<file path="src/rtl/ctrl_pkg.sv">
// Shared decode constants, opcode classification and the registered control bundle
// for the RV32I-subset control unit.
package ctrl_pkg;

    localparam int ALU_W = 4;

    localparam logic [6:0] OP_R      = 7'b0110011;
    localparam logic [6:0] OP_I      = 7'b0010011;
    localparam logic [6:0] OP_LOAD   = 7'b0000011;
    localparam logic [6:0] OP_STORE  = 7'b0100011;
    localparam logic [6:0] OP_BRANCH = 7'b1100011;

    localparam logic [6:0] F7_ZERO = 7'b0000000;
    localparam logic [6:0] F7_ALT  = 7'b0100000;

    localparam logic [ALU_W-1:0] ALU_AND = 4'b0000;
    localparam logic [ALU_W-1:0] ALU_OR  = 4'b0001;
    localparam logic [ALU_W-1:0] ALU_ADD = 4'b0010;
    localparam logic [ALU_W-1:0] ALU_SLL = 4'b0011;
    localparam logic [ALU_W-1:0] ALU_SRL = 4'b0100;
    localparam logic [ALU_W-1:0] ALU_XOR = 4'b0101;
    localparam logic [ALU_W-1:0] ALU_SUB = 4'b0110;

    localparam logic [1:0] MEM_SIZE_BYTE = 2'b00;
    localparam logic [1:0] MEM_SIZE_HALF = 2'b01;
    localparam logic [1:0] MEM_SIZE_WORD = 2'b10;

    typedef enum logic [2:0] {
        CLS_NONE   = 3'd0,
        CLS_R      = 3'd1,
        CLS_I      = 3'd2,
        CLS_LOAD   = 3'd3,
        CLS_STORE  = 3'd4,
        CLS_BRANCH = 3'd5
    } op_class_t;

    typedef struct packed {
        logic             reg_write;
        logic [ALU_W-1:0] alu_control;
        logic             alu_src;
        logic             mem_read;
        logic             mem_write;
        logic             mem_to_reg;
        logic             branch;
        logic             branch_ne;
        logic [1:0]       mem_size;
        logic             illegal;
    } ctrl_t;

    function automatic op_class_t classify(input logic [6:0] opcode);
        case (opcode)
            OP_R:      return CLS_R;
            OP_I:      return CLS_I;
            OP_LOAD:   return CLS_LOAD;
            OP_STORE:  return CLS_STORE;
            OP_BRANCH: return CLS_BRANCH;
            default:   return CLS_NONE;
        endcase
    endfunction

endpackage

</file>
<file path="src/rtl/control_unit_alu_decoder.sv">
// ALU operation select and legality check from opcode class plus funct3/funct7.
// SUB and SRL/SRLI are only legal when CONTROL_UNIT_SUB_SRL_EN is defined.
module alu_decoder
    import ctrl_pkg::*;
(
    input  op_class_t        i_op_class,
    input  logic [2:0]       i_funct3,
    input  logic [6:0]       i_funct7,
    output logic [ALU_W-1:0] o_alu_control,
    output logic             o_illegal
);

`ifdef CONTROL_UNIT_SUB_SRL_EN
    localparam bit SUB_SRL_EN = 1'b1;
`else
    localparam bit SUB_SRL_EN = 1'b0;
`endif

    logic [ALU_W-1:0] w_alu;
    logic             w_bad;
    logic             w_f7_zero;
    logic             w_f7_alt;

    assign w_f7_zero = (i_funct7 == F7_ZERO);
    assign w_f7_alt  = (i_funct7 == F7_ALT);

    always_comb begin
        w_alu = ALU_AND;
        w_bad = 1'b0;
        case (i_op_class)
            CLS_R: begin
                case (i_funct3)
                    3'b000: begin
                        if (w_f7_zero)                    w_alu = ALU_ADD;
                        else if (w_f7_alt && SUB_SRL_EN)  w_alu = ALU_SUB;
                        else                              w_bad = 1'b1;
                    end
                    3'b110: begin w_alu = ALU_OR;  w_bad = !w_f7_zero; end
                    3'b111: begin w_alu = ALU_AND; w_bad = !w_f7_zero; end
                    3'b100: begin w_alu = ALU_XOR; w_bad = !w_f7_zero; end
                    3'b001: begin w_alu = ALU_SLL; w_bad = !w_f7_zero; end
                    3'b101: begin w_alu = ALU_SRL; w_bad = !(w_f7_zero && SUB_SRL_EN); end
                    default: w_bad = 1'b1;
                endcase
            end
            CLS_I: begin
                // funct7 only matters for the shift-immediate forms
                case (i_funct3)
                    3'b000: w_alu = ALU_ADD;
                    3'b110: w_alu = ALU_OR;
                    3'b111: w_alu = ALU_AND;
                    3'b100: w_alu = ALU_XOR;
                    3'b001: begin w_alu = ALU_SLL; w_bad = !w_f7_zero; end
                    3'b101: begin w_alu = ALU_SRL; w_bad = !(w_f7_zero && SUB_SRL_EN); end
                    default: w_bad = 1'b1;
                endcase
            end
            CLS_LOAD, CLS_STORE: begin
                w_alu = ALU_ADD;
                w_bad = !(i_funct3 == 3'b000 || i_funct3 == 3'b001 || i_funct3 == 3'b010);
            end
            CLS_BRANCH: begin
                w_alu = ALU_SUB;
                w_bad = !(i_funct3 == 3'b000 || i_funct3 == 3'b001);
            end
            default: w_bad = 1'b1;
        endcase
    end

    assign o_alu_control = w_bad ? ALU_AND : w_alu;
    assign o_illegal     = w_bad;

endmodule

</file>
<file path="src/rtl/control_unit.sv">
// Main decoder for the RV32I-subset datapath: opcode-class decode plus one output register.
// Optional SUB/SRL decode is enabled by defining CONTROL_UNIT_SUB_SRL_EN.
module control_unit
    import ctrl_pkg::*;
#(
    parameter int ALU_CTRL_W = ALU_W
) (
    input  logic                  clk,
    input  logic                  rst_n,
    input  logic [6:0]            opcode,
    input  logic [2:0]            funct3,
    input  logic [6:0]            funct7,
    output logic                  reg_write,
    output logic [ALU_CTRL_W-1:0] alu_control,
    output logic                  alu_src,
    output logic                  mem_read,
    output logic                  mem_write,
    output logic                  mem_to_reg,
    output logic                  branch,
    output logic                  branch_ne,
    output logic [1:0]            mem_size,
    output logic                  illegal
);

    op_class_t        w_class;
    logic [ALU_W-1:0] w_alu_control;
    logic             w_illegal;
    ctrl_t            w_ctrl;
    ctrl_t            r_ctrl;

    assign w_class = classify(opcode);

    alu_decoder u_alu_decoder (
        .i_op_class    (w_class),
        .i_funct3      (funct3),
        .i_funct7      (funct7),
        .o_alu_control (w_alu_control),
        .o_illegal     (w_illegal)
    );

    always_comb begin
        w_ctrl             = '0;
        w_ctrl.alu_control = w_alu_control;
        case (w_class)
            CLS_R: begin
                w_ctrl.reg_write = 1'b1;
            end
            CLS_I: begin
                w_ctrl.reg_write = 1'b1;
                w_ctrl.alu_src   = 1'b1;
            end
            CLS_LOAD: begin
                w_ctrl.reg_write  = 1'b1;
                w_ctrl.alu_src    = 1'b1;
                w_ctrl.mem_read   = 1'b1;
                w_ctrl.mem_to_reg = 1'b1;
                w_ctrl.mem_size   = funct3[1:0];
            end
            CLS_STORE: begin
                w_ctrl.alu_src   = 1'b1;
                w_ctrl.mem_write = 1'b1;
                w_ctrl.mem_size  = funct3[1:0];
            end
            CLS_BRANCH: begin
                w_ctrl.branch    = 1'b1;
                w_ctrl.branch_ne = (funct3 == 3'b001);
            end
            default: ;
        endcase
        // an illegal encoding must never leak any enable downstream
        if (w_illegal) begin
            w_ctrl         = '0;
            w_ctrl.illegal = 1'b1;
        end
    end

    always_ff @(posedge clk or negedge rst_n) begin
        if (!rst_n) r_ctrl <= '0;
        else        r_ctrl <= w_ctrl;
    end

    assign reg_write   = r_ctrl.reg_write;
    assign alu_control = ALU_CTRL_W'(r_ctrl.alu_control);
    assign alu_src     = r_ctrl.alu_src;
    assign mem_read    = r_ctrl.mem_read;
    assign mem_write   = r_ctrl.mem_write;
    assign mem_to_reg  = r_ctrl.mem_to_reg;
    assign branch      = r_ctrl.branch;
    assign branch_ne   = r_ctrl.branch_ne;
    assign mem_size    = r_ctrl.mem_size;
    assign illegal     = r_ctrl.illegal;

endmodule

</file>
<file path="config.mk">
export PLATFORM = asap7
export DESIGN_NAME = control_unit
export DESIGN_NICKNAME = d
export VERILOG_FILES = /design/src/rtl/ctrl_pkg.sv /design/src/rtl/control_unit_alu_decoder.sv /design/src/rtl/control_unit.sv
export SDC_FILE = /design/constraint.sdc
export NUM_CORES = 1
export LEC_CHECK = 0
export ABC_AREA = 1
export BUFFER_PORTS_ARGS = -buffer_cell BUFx2_ASAP7_75t_R
export CORE_AREA = 1 1 6.5 7.3
export CORNER = TC
export CTS_BUF_LIST = BUFx16f_ASAP7_75t_R
export DETAILED_ROUTE_END_ITERATION = 10
export DIE_AREA = 0 0 7.5 8.3
export PLACE_DENSITY = 0.78
export SKIP_CTS_REPAIR_TIMING = 1
export SLEW_MARGIN = 0
export SYNTH_ARGS = -nofsm -noshare
export SYNTH_HDL_FRONTEND = slang
export SYNTH_SLANG_ARGS = --single-unit
</file>
<file path="constraint.sdc">
# times in ps, capacitances in fF
create_clock -name clk -period 150 [get_ports clk]
set_input_delay 7.5 -clock clk [delete_from_list [all_inputs] [get_ports clk]]
set_output_delay 7.5 -clock clk [all_outputs]
set_load 5 [all_outputs]
</file>
==> flow_summary_export.csv, run 1 <==
group,metric,value,unit
clock_tree,ctsLongestPathBuffers,2,
final_layout,drive_gt1_share,59.1,%
place,port_buffers,31,
final_layout,fin_util,67.8,%
synth,seq_area_frac_synth,30.5,%
die,die_x,7.50,µm
timing,slew_headroom,84.5,%
timing,rsz0062_at_grt,"true",
place,gp_congestion,0.473,
critical_path,start_kind,"input port",
final_layout,finalNetCount,192,
detailed_routing,drc,0,
die,die-area,62.3,µm²
timing,tightest_slew,49.6,ps
critical_path,criticalPathCategory,"in -> reg",
detailed_routing,drt_wl_total,245,µm
timing,post-route-period-util,96.8,%
global_routing,grt_overflow_total,0,
die,start_util,44.0,%
timing,setup_violations,0,
power,p_leak,19.9,nW
global_routing,grt_max_degree,13,
global_routing,grt_pass1_wl,441,µm
detailed_routing,ant_nets,0,
timing,finalMaxSlewViolations,0,
synth,yosysTopAreaCell,"DFFASRHQNx1",
synth,synth_cell_type_count,27,
synth,ys_warn_count,1,
timing,setup_total_negative_slack,0,ps
global_routing,grt_pass1_vias,1076,
clock_tree,htree_levels,1,
power,ir_drop,13800,µV
synth,synthCells,98,
die,core,33.9,µm²
critical_path,crit_fanout,6,
synth,ys_top_cells_by_count,"INVx1 (16), DFFASRHQNx1 (12), NAND2x1 (10)",
detailed_routing,drt-initial-drc-count,3,
power,power.total,0.297,mW
timing,max_freq,6.89,GHz
detailed_routing,drt_first_pass_iters,2,
clock_tree,cts-root-buf,"BUFx16f",
synth,async_reset_ff_share,100,%
run,max_cap_viol_count,0,
final_layout,antenna_cells,0,
place,place_hpwl,227,µm
run_status,status,"completed",
synth,synth_area_leaders,"DFFASRHQNx1 (31%), NOR3x2 (14%), NOR2x2 (8.8%)",
synth,yosysMostFrequentCell,"INVx1",
clock_tree,cts_buffers,3,
critical_path,crit_path_end_kind,"flop",
die,rows,23,
detailed_routing,wire_per_inst,1.13,µm
final_layout,area_growth_syn_to_layout,54.1,%
clock_tree,cts_tree,"done",
clock_tree,cts.sinks,12,
power,power_density,12900,mW/mm²
synth,synthFlopType,"DFFASRHQNx1",
critical_path,crit_arrival,159,ps
timing,final.min_clock_period,145,ps
synth,synth-seq-cells,12,
final_layout,fillers,178,
detailed_routing,route.vias.total,951,
timing,final_hold_viol_count,0,
synth,syn_area,14.9,µm²
detailed_routing,viasPerCell,4.38,
synth,synth_top_area_share,30.5,%
min_path,hold_path_class,"in -> async",
clock_tree,clk_pin_slew,8,ps
global_routing,track_usage,5.55,%
die,die_h,8.30,µm
synth,avgSynthCellArea,0.152,µm²
critical_path,crit_required,164,ps
die,ios,33,
[layout make-up]
cell class                 count  area [µm²]  share of cell area, %
sequential                    12        4.55                   19.8
timing repair buffer          64        5.90                   25.7
tap                           46        1.34                   5.84
clock buffer                   3       0.962                   4.19
inverter                      21        1.08                   4.70
multi-input combinational     58        8.56                   37.3
tie                           13       0.569                   2.48
[state kept, by name (all words and copies together) (netlist names)]
register     count
reg_write        1
mem_read         1
branch_ne        1
mem_size         2
mem_write        1
alu_src          1
branch           1
alu_control      3
illegal          1
[cells by family after synthesis]
kind of cell	Yosys count	synth area share [%]
AOI/OAI and AO/OA	9	7.14
buffers and inverters	26	12.3
DFF	12	30.5
other	2	0.587
and+or+nand+nor	49	49.4
[stage by stage]
| step | std cells | worst slack [ps] | hold WS, ps | cell area [µm²] |
|---|---|---|---|---|
| 2_1_floorplan | 109 | -17.7 | -13.7 | 15.4 |
| 3_3_place_gp | 207 | -36.1 | 11.3 | 20.7 |
| 3_5_place_dp | 207 | -43.3 | 12.0 | 20.7 |
| 4_1_cts | 210 | -3.12 | -23.8 | 21.7 |
| 5_1_grt | 217 | -1.66 | 9.66 | 23.0 |
| 6_report | 217 | 4.87 | 7.08 | 23.0 |
[worst max-delay path, cell delays in order]
cell	delay [ps]
BUFx6f	14
INVx4	10
NOR2x2	14
NAND3x2	20
NOR2x2	17
NAND2x2	17
NAND3x2	15
BUFx6f	28
NOR3x1	13
[cells in the final DEF (no fill, tap or decap), types with 2 or more instances in the layout]
master / synthesis / routed
AO21x1: 2 / 2
INVx4: 2 / 2
AOI21x1: 3 / 3
DFFASRHQNx1: 12 / 12
BUFx3: 0 / 31
NOR2x1: 9 / 9
BUFx2: 2 / 23
INVx1: 16 / 15
BUFx4f: 0 / 2
NOR2x2: 9 / 9
NAND2x2: 4 / 4
NAND3x2: 3 / 3
BUFx16f: 0 / 3
NOR3x2: 7 / 8
INVx2: 3 / 3
TIEHIx1: 1 / 12
NAND2x1: 10 / 10
BUFx6f: 0 / 7
[report_power, final]
part | total (mW) | switching, mW | internal (mW)
Combinational | 0.0655 | 0.0353 | 0.0302
Clock | 0.177 | 0.0390 | 0.138
Sequential | 0.0550 | 0.000124 | 0.0549
Total | 0.297 | 0.0744 | 0.223
[path summary, 6_finish.rpt]
check / from / to / depth (start not counted) / slack [ps]
min in group clk: opcode[4] / mem_read / 4 / 21
worst min-delay path: rst_n / alu_src / 3 / 7
worst max-delay path: opcode[4] / alu_control[2] / 9 / 5
max in group asynchronous: rst_n / branch_ne / 3 / 130
[layer usage]
layer | routed length (µm) | global-route usage [%] | vias to the layer above
M7 | 0 | 0 | -
M1 | - | - | 413
M6 | 0 | 0 | 0
M4 | 23 | 2.41 | 14
M2 | 65 | 8.10 | 480
M5 | 11 | 2.87 | 0
M3 | 144 | 13.4 | 44
(Power assumes the default switching activity.)
==> inputs of run 2 (changes only) <==
--- a/config.mk
+++ b/config.mk
@@ -5,14 +5,13 @@
 export SDC_FILE = /design/constraint.sdc
 export NUM_CORES = 1
 export LEC_CHECK = 0
-export ABC_AREA = 1
 export BUFFER_PORTS_ARGS = -buffer_cell BUFx2_ASAP7_75t_R
-export CORE_AREA = 1 1 6.5 7.3
+export CORE_AREA = 1 1 5.8 6.5
 export CORNER = TC
 export CTS_BUF_LIST = BUFx16f_ASAP7_75t_R
 export DETAILED_ROUTE_END_ITERATION = 10
-export DIE_AREA = 0 0 7.5 8.3
-export PLACE_DENSITY = 0.78
+export DIE_AREA = 0 0 6.8 7.5
+export PLACE_DENSITY = 0.77
 export SKIP_CTS_REPAIR_TIMING = 1
 export SLEW_MARGIN = 0
 export SYNTH_ARGS = -nofsm -noshare
==> flow_summary_export.csv, run 2 <==
group,metric,value,unit
detailed_routing,drt_first_pass_iters,1,
synth,ys_warn_count,1,
global_routing,grt_pass1_wl,343,µm
critical_path,path_cells,"BUFx4f -> OR4x1 -> OR4x1 -> OR3x1 -> AO221x2 -> AOI21x1",
clock_tree,cts_tree,"done",
synth,yosysMostFrequentCell,"INVx1",
detailed_routing,route.vias.total,867,
synth,yosysTopAreaCell,"DFFASRHQNx1",
global_routing,grtUsagem2,7.13,%
clock_tree,cts-root-buf,"BUFx16f",
critical_path,crit_fanout,2,
final_layout,area_growth_syn_to_layout,66.8,%
synth,syn_area,10.3,µm²
place,place_hpwl,185,µm
clock_tree,cts_buffers,3,
timing,rsz0062_at_grt,"true",
die,core,25.7,µm²
critical_path,crit_path_top_delay_cell,"AO221x2",
critical_path,cpPeakStageDelay,41,ps
detailed_routing,drc,0,
place,gp_congestion,0.495,
timing,post-route-period-util,112,%
final_layout,largest_register_ffs,3,
place,port_buffers,31,
timing,final.min_clock_period,168,ps
synth,synth_area_leaders,"DFFASRHQNx1 (44%), INVx1 (7.7%), AND2x2 (6.8%)",
die,die_h,7.50,µm
die,ios,33,
global_routing,use_m4,2.62,%
power,power_density,16600,mW/mm²
detailed_routing,ant_nets,0,
place,pre_cts_ws,-60.3,ps
global_routing,use_m3,11.8,%
run_status,violations,"negative setup slack",
timing,max_freq,5.95,GHz
clock_tree,cts.sinks,12,
critical_path,crit_top_cell,"OR4x1",
clock_tree,ctsLongestPathBuffers,2,
synth,synth_top_area_share,44.3,%
global_routing,grt_overflow_total,0,
global_routing,busiest_layer,"M3",
timing,setup_ws,-18.1,ps
timing,finalMaxSlewViolations,0,
critical_path,path_delay_family,"simple AND/OR/NAND/NOR gates",
die,die_x,6.80,µm
critical_path,criticalPathCategory,"in -> reg",
run,max_cap_viol_count,0,
critical_path,crit_path_end_kind,"flop",
synth,synthCells,81,
die,die-area,51.0,µm²
run_status,status,"complete, but fails checks",
min_path,worstHoldStart,"opcode[4]",
timing,hold_ws,4.12,ps
global_routing,track_usage,5.42,%
global_routing,grt_max_degree,13,
detailed_routing,drt-initial-drc-count,0,
synth,synth_cell_type_count,26,
die,start_util,40.0,%
global_routing,grt_pass1_vias,898,
power,ir_drop,10700,µV
min_path,hold_end,"alu_src",
synth,async_reset_ff_share,100,%
synth,ys_top_cells_by_count,"INVx1 (18), DFFASRHQNx1 (12), AND2x2 (8)",
final_layout,finalNetCount,166,
synth,avgSynthCellArea,0.127,µm²
final_layout,final_common_cell,"BUFx2",
timing,final_hold_viol_count,0,
synth,seq_area_frac_synth,44.3,%
die,rows,20,
critical_path,crit_arrival,183,ps
clock_tree,htree_levels,1,
clock_tree,clk_pin_slew,8,ps
final_layout,antenna_cells,0,
critical_path,start_kind,"input port",
detailed_routing,viasPerCell,4.66,
final_layout,drive_gt1_share,52.1,%
detailed_routing,wire_per_inst,1.08,µm
min_path,hold_path_class,"in -> reg",
power,p_leak,14.3,nW
synth,synthFlopType,"DFFASRHQNx1",
final_layout,final_cell_mix,"BUFx2 (30), BUFx3 (20), INVx1 (18)",
critical_path,crit_required,165,ps
min_path,min_delay_path_depth,3,
detailed_routing,drt_wl_total,200,µm
synth,synth-seq-cells,12,
timing,setup_violations,5,
timing,slew_headroom,84.3,%
critical_path,worst-path-buf-inv,1,
timing,tightest_slew,50.2,ps
==> run 2: power by group <==
group / total, mW / switching [mW] / internal (mW)
sequential: 0.0555 / 0.000167 / 0.0553
combinational: 0.0465 / 0.0232 / 0.0232
clock: 0.182 / 0.0424 / 0.140
total: 0.284 / 0.0657 / 0.218
==> run 2: worst min-delay path, delay by kind of cell <==
family | cells | cell delay (ps)
buffers and inverters | 2 | 35
AOI/OAI and AO/OA | 1 | 8
==> run 2: kinds of logic after synthesis <==
group / share of synthesized area (%)
other: 0.852
AOI/OAI and AO/OA: 13.9
buffers and inverters: 10.4
and+or+nand+nor: 30.5
DFF: 44.3
==> run 2: how the worst max path moves through the flow <==
stage	start	endpoint	slack, ps	cells after the start
after floorplan	funct7[0]	alu_src	-50	5
after global placement	funct7[0]	alu_src	-58	6
after detailed placement	funct7[0]	alu_src	-60	6
after CTS	funct7[0]	alu_src	-21	6
after global routing	funct7[0]	alu_src	-21	6
final	funct7[6]	alu_src	-18	6
==> run 2: layout make-up <==
cell class                      instances  area, µm²
Inverter                               20      0.919
Clock inverter                          1     0.0583
Clock buffer                            3      0.962
Tie cell                               13      0.569
Multi-Input combinational cell         45       4.69
Fill cell                             167       8.54
Tap cell                               40       1.17
Timing Repair Buffer                   52       4.20
Sequential cell                        12       4.55
==> run 2: through the flow <==
| step | area, µm² | setup TNS, ps | cells | power (mW) | utilization [%] |
|---|---|---|---|---|---|
| global placement | 15.7 | -448 | 180 | 0.0992 | 61.1 |
| floorplan | 10.7 | -180 | 92 | 0.0747 | - |
| global route | 17.1 | -89.9 | 186 | 0.291 | 66.7 |
| CTS | 16.7 | -88.2 | 184 | 0.283 | 65.1 |
| detailed placement | 15.7 | -478 | 180 | 0.100 | 61.1 |
| finish | 17.1 | -67.6 | 186 | 0.284 | 66.7 |
==> run 2: metal layers <==
metal	wire length [µm]	share of wire, %
M2	52	26
M3	110	55
M4	19	9.5
M5	18	9.0
M6	0	0
M7	0	0
==> inputs of run 3 (changes only) <==
--- a/config.mk
+++ b/config.mk
@@ -8,10 +8,11 @@
 export BUFFER_PORTS_ARGS = -buffer_cell BUFx2_ASAP7_75t_R
 export CORE_AREA = 1 1 5.8 6.5
 export CORNER = TC
-export CTS_BUF_LIST = BUFx16f_ASAP7_75t_R
+export CTS_CLUSTER_SIZE = 14
 export DETAILED_ROUTE_END_ITERATION = 10
 export DIE_AREA = 0 0 6.8 7.5
 export PLACE_DENSITY = 0.77
+export RECOVER_POWER = 100
 export SKIP_CTS_REPAIR_TIMING = 1
 export SLEW_MARGIN = 0
 export SYNTH_ARGS = -nofsm -noshare
==> flow_summary_export.csv, run 3 (synthesis gave the netlist of run 2 again) <==
group,metric,value,unit
critical_path,criticalPathCategory,"in -> reg",
place,place_hpwl,185,µm
die,start_util,40.0,%
timing,max_freq,6.21,GHz
detailed_routing,ant_nets,0,
final_layout,drive_gt1_share,52.3,%
detailed_routing,drt_wl_total,197,µm
clock_tree,cts_buffers,3,
clock_tree,cts_tree,"done",
clock_tree,cts-root-buf,"BUFx2",
global_routing,track_usage,5.26,%
power,power_density,10400,mW/mm²
die,die_h,7.50,µm
critical_path,crit_fanout,2,
global_routing,grt_max_degree,13,
timing,final_hold_viol_count,0,
final_layout,antenna_cells,0,
place,gp_congestion,0.495,
die,core,25.7,µm²
run,max_cap_viol_count,0,
detailed_routing,drc,0,
min_path,hold_end,"branch",
clock_tree,htree_levels,1,
final_layout,area_growth_syn_to_layout,61.8,%
run_status,violations,"negative setup slack",
die,die-area,51.0,µm²
clock_tree,clk_pin_slew,21,ps
timing,rsz0062_at_grt,"true",
place,port_buffers,31,
timing,post-route-period-util,107,%
timing,tightest_slew,50.0,ps
min_path,hold_path_class,"in -> reg",
detailed_routing,drt-initial-drc-count,3,
timing,slew_headroom,84.4,%
final_layout,final_cell_area,16.6,µm²
final_layout,layoutNonFillerInstCount,189,
die,die_x,6.80,µm
timing,finalMaxSlewViolations,0,
power,p_leak,13.4,nW
place,dpl.cell_count,180,
place,pre_cts_ws,-60.3,ps
final_layout,finalNetCount,169,
detailed_routing,drt_first_pass_iters,2,
run_status,status,"complete, but fails checks",
die,rows,20,
die,ios,33,
global_routing,grt_pass1_vias,896,
final_layout,largest_register_ffs,3,
critical_path,crit_arrival,183,ps
timing,setup_violations,5,
place,place_area,15.7,µm²
final_layout,final_cell_mix,"BUFx2 (34), BUFx3 (22), INVx1 (18)",
power,ir_drop,4450,µV
critical_path,crit_path_end_kind,"flop",
min_path,min_delay_path_depth,3,
critical_path,crit_required,172,ps
final_layout,final_common_cell,"BUFx2",
timing,final.min_clock_period,161,ps
min_path,worstHoldStart,"opcode[6]",
detailed_routing,viasPerCell,4.71,
power,power.total,0.173,mW
timing,setup_ws,-10.9,ps
clock_tree,ctsLongestPathBuffers,2,
detailed_routing,wire_per_inst,1.04,µm
global_routing,grt_overflow_total,0,
global_routing,grt_pass1_wl,338,µm
detailed_routing,route.vias.total,890,
clock_tree,cts.sinks,12,
critical_path,start_kind,"input port",
final_layout,fin_util,64.7,%
## run 3: worst max-delay path by stage
| stage | slack (ps) | cells past startpoint | end | start |
|---|---|---|---|---|
| 2_1_floorplan | -50 | 5 | alu_src | funct7[0] |
| 3_3_place_gp | -58 | 6 | alu_src | funct7[0] |
| 3_5_place_dp | -60 | 6 | alu_src | funct7[0] |
| 4_1_cts | -14 | 6 | alu_src | funct7[0] |
| 5_1_grt | -12 | 7 | alu_control[0] | funct7[0] |
| 6_report | -11 | 6 | alu_src | funct7[6] |
## run 3: layer usage
metal  wire (µm)  GRT usage, %  part of all wire, %
M2            52          7.05                   26
M3           105          11.6                   53
M4            20          2.53                   10
M5            18          4.31                  9.1
M6             0             0                    0
M7             0             0                    0
## run 3: layout make-up
class	instances	area, µm²
Fill cell	172	9.05
Multi-Input combinational cell	45	4.56
Sequential cell	12	4.55
Timing Repair Buffer	55	4.45
Tap cell	40	1.17
Inverter	20	0.919
Tie cell	13	0.569
Clock buffer	4	0.394
## run 3: per-stage QoR
| stage | TNS [ps] | hold slack (ps) |
|---|---|---|
| floorplan | -180 | -13.7 |
| global placement | -448 | 11.3 |
| detailed placement | -478 | 11.8 |
| CTS | -53.9 | -36.5 |
| global route | -52.2 | 6.24 |
| finish | -35.5 | 7.44 |
## run 3: critical path: stages
cell and delay [ps]:
BUFx4f 13, OR4x1 36, OR4x1 37, OR3x1 34, AO221x2 41, AOI21x1 14
## run 3: report_power, final
group	internal, mW	switching, mW
Combinational	0.0240	0.0228
Sequential	0.0545	0.000165
Clock	0.0426	0.0292
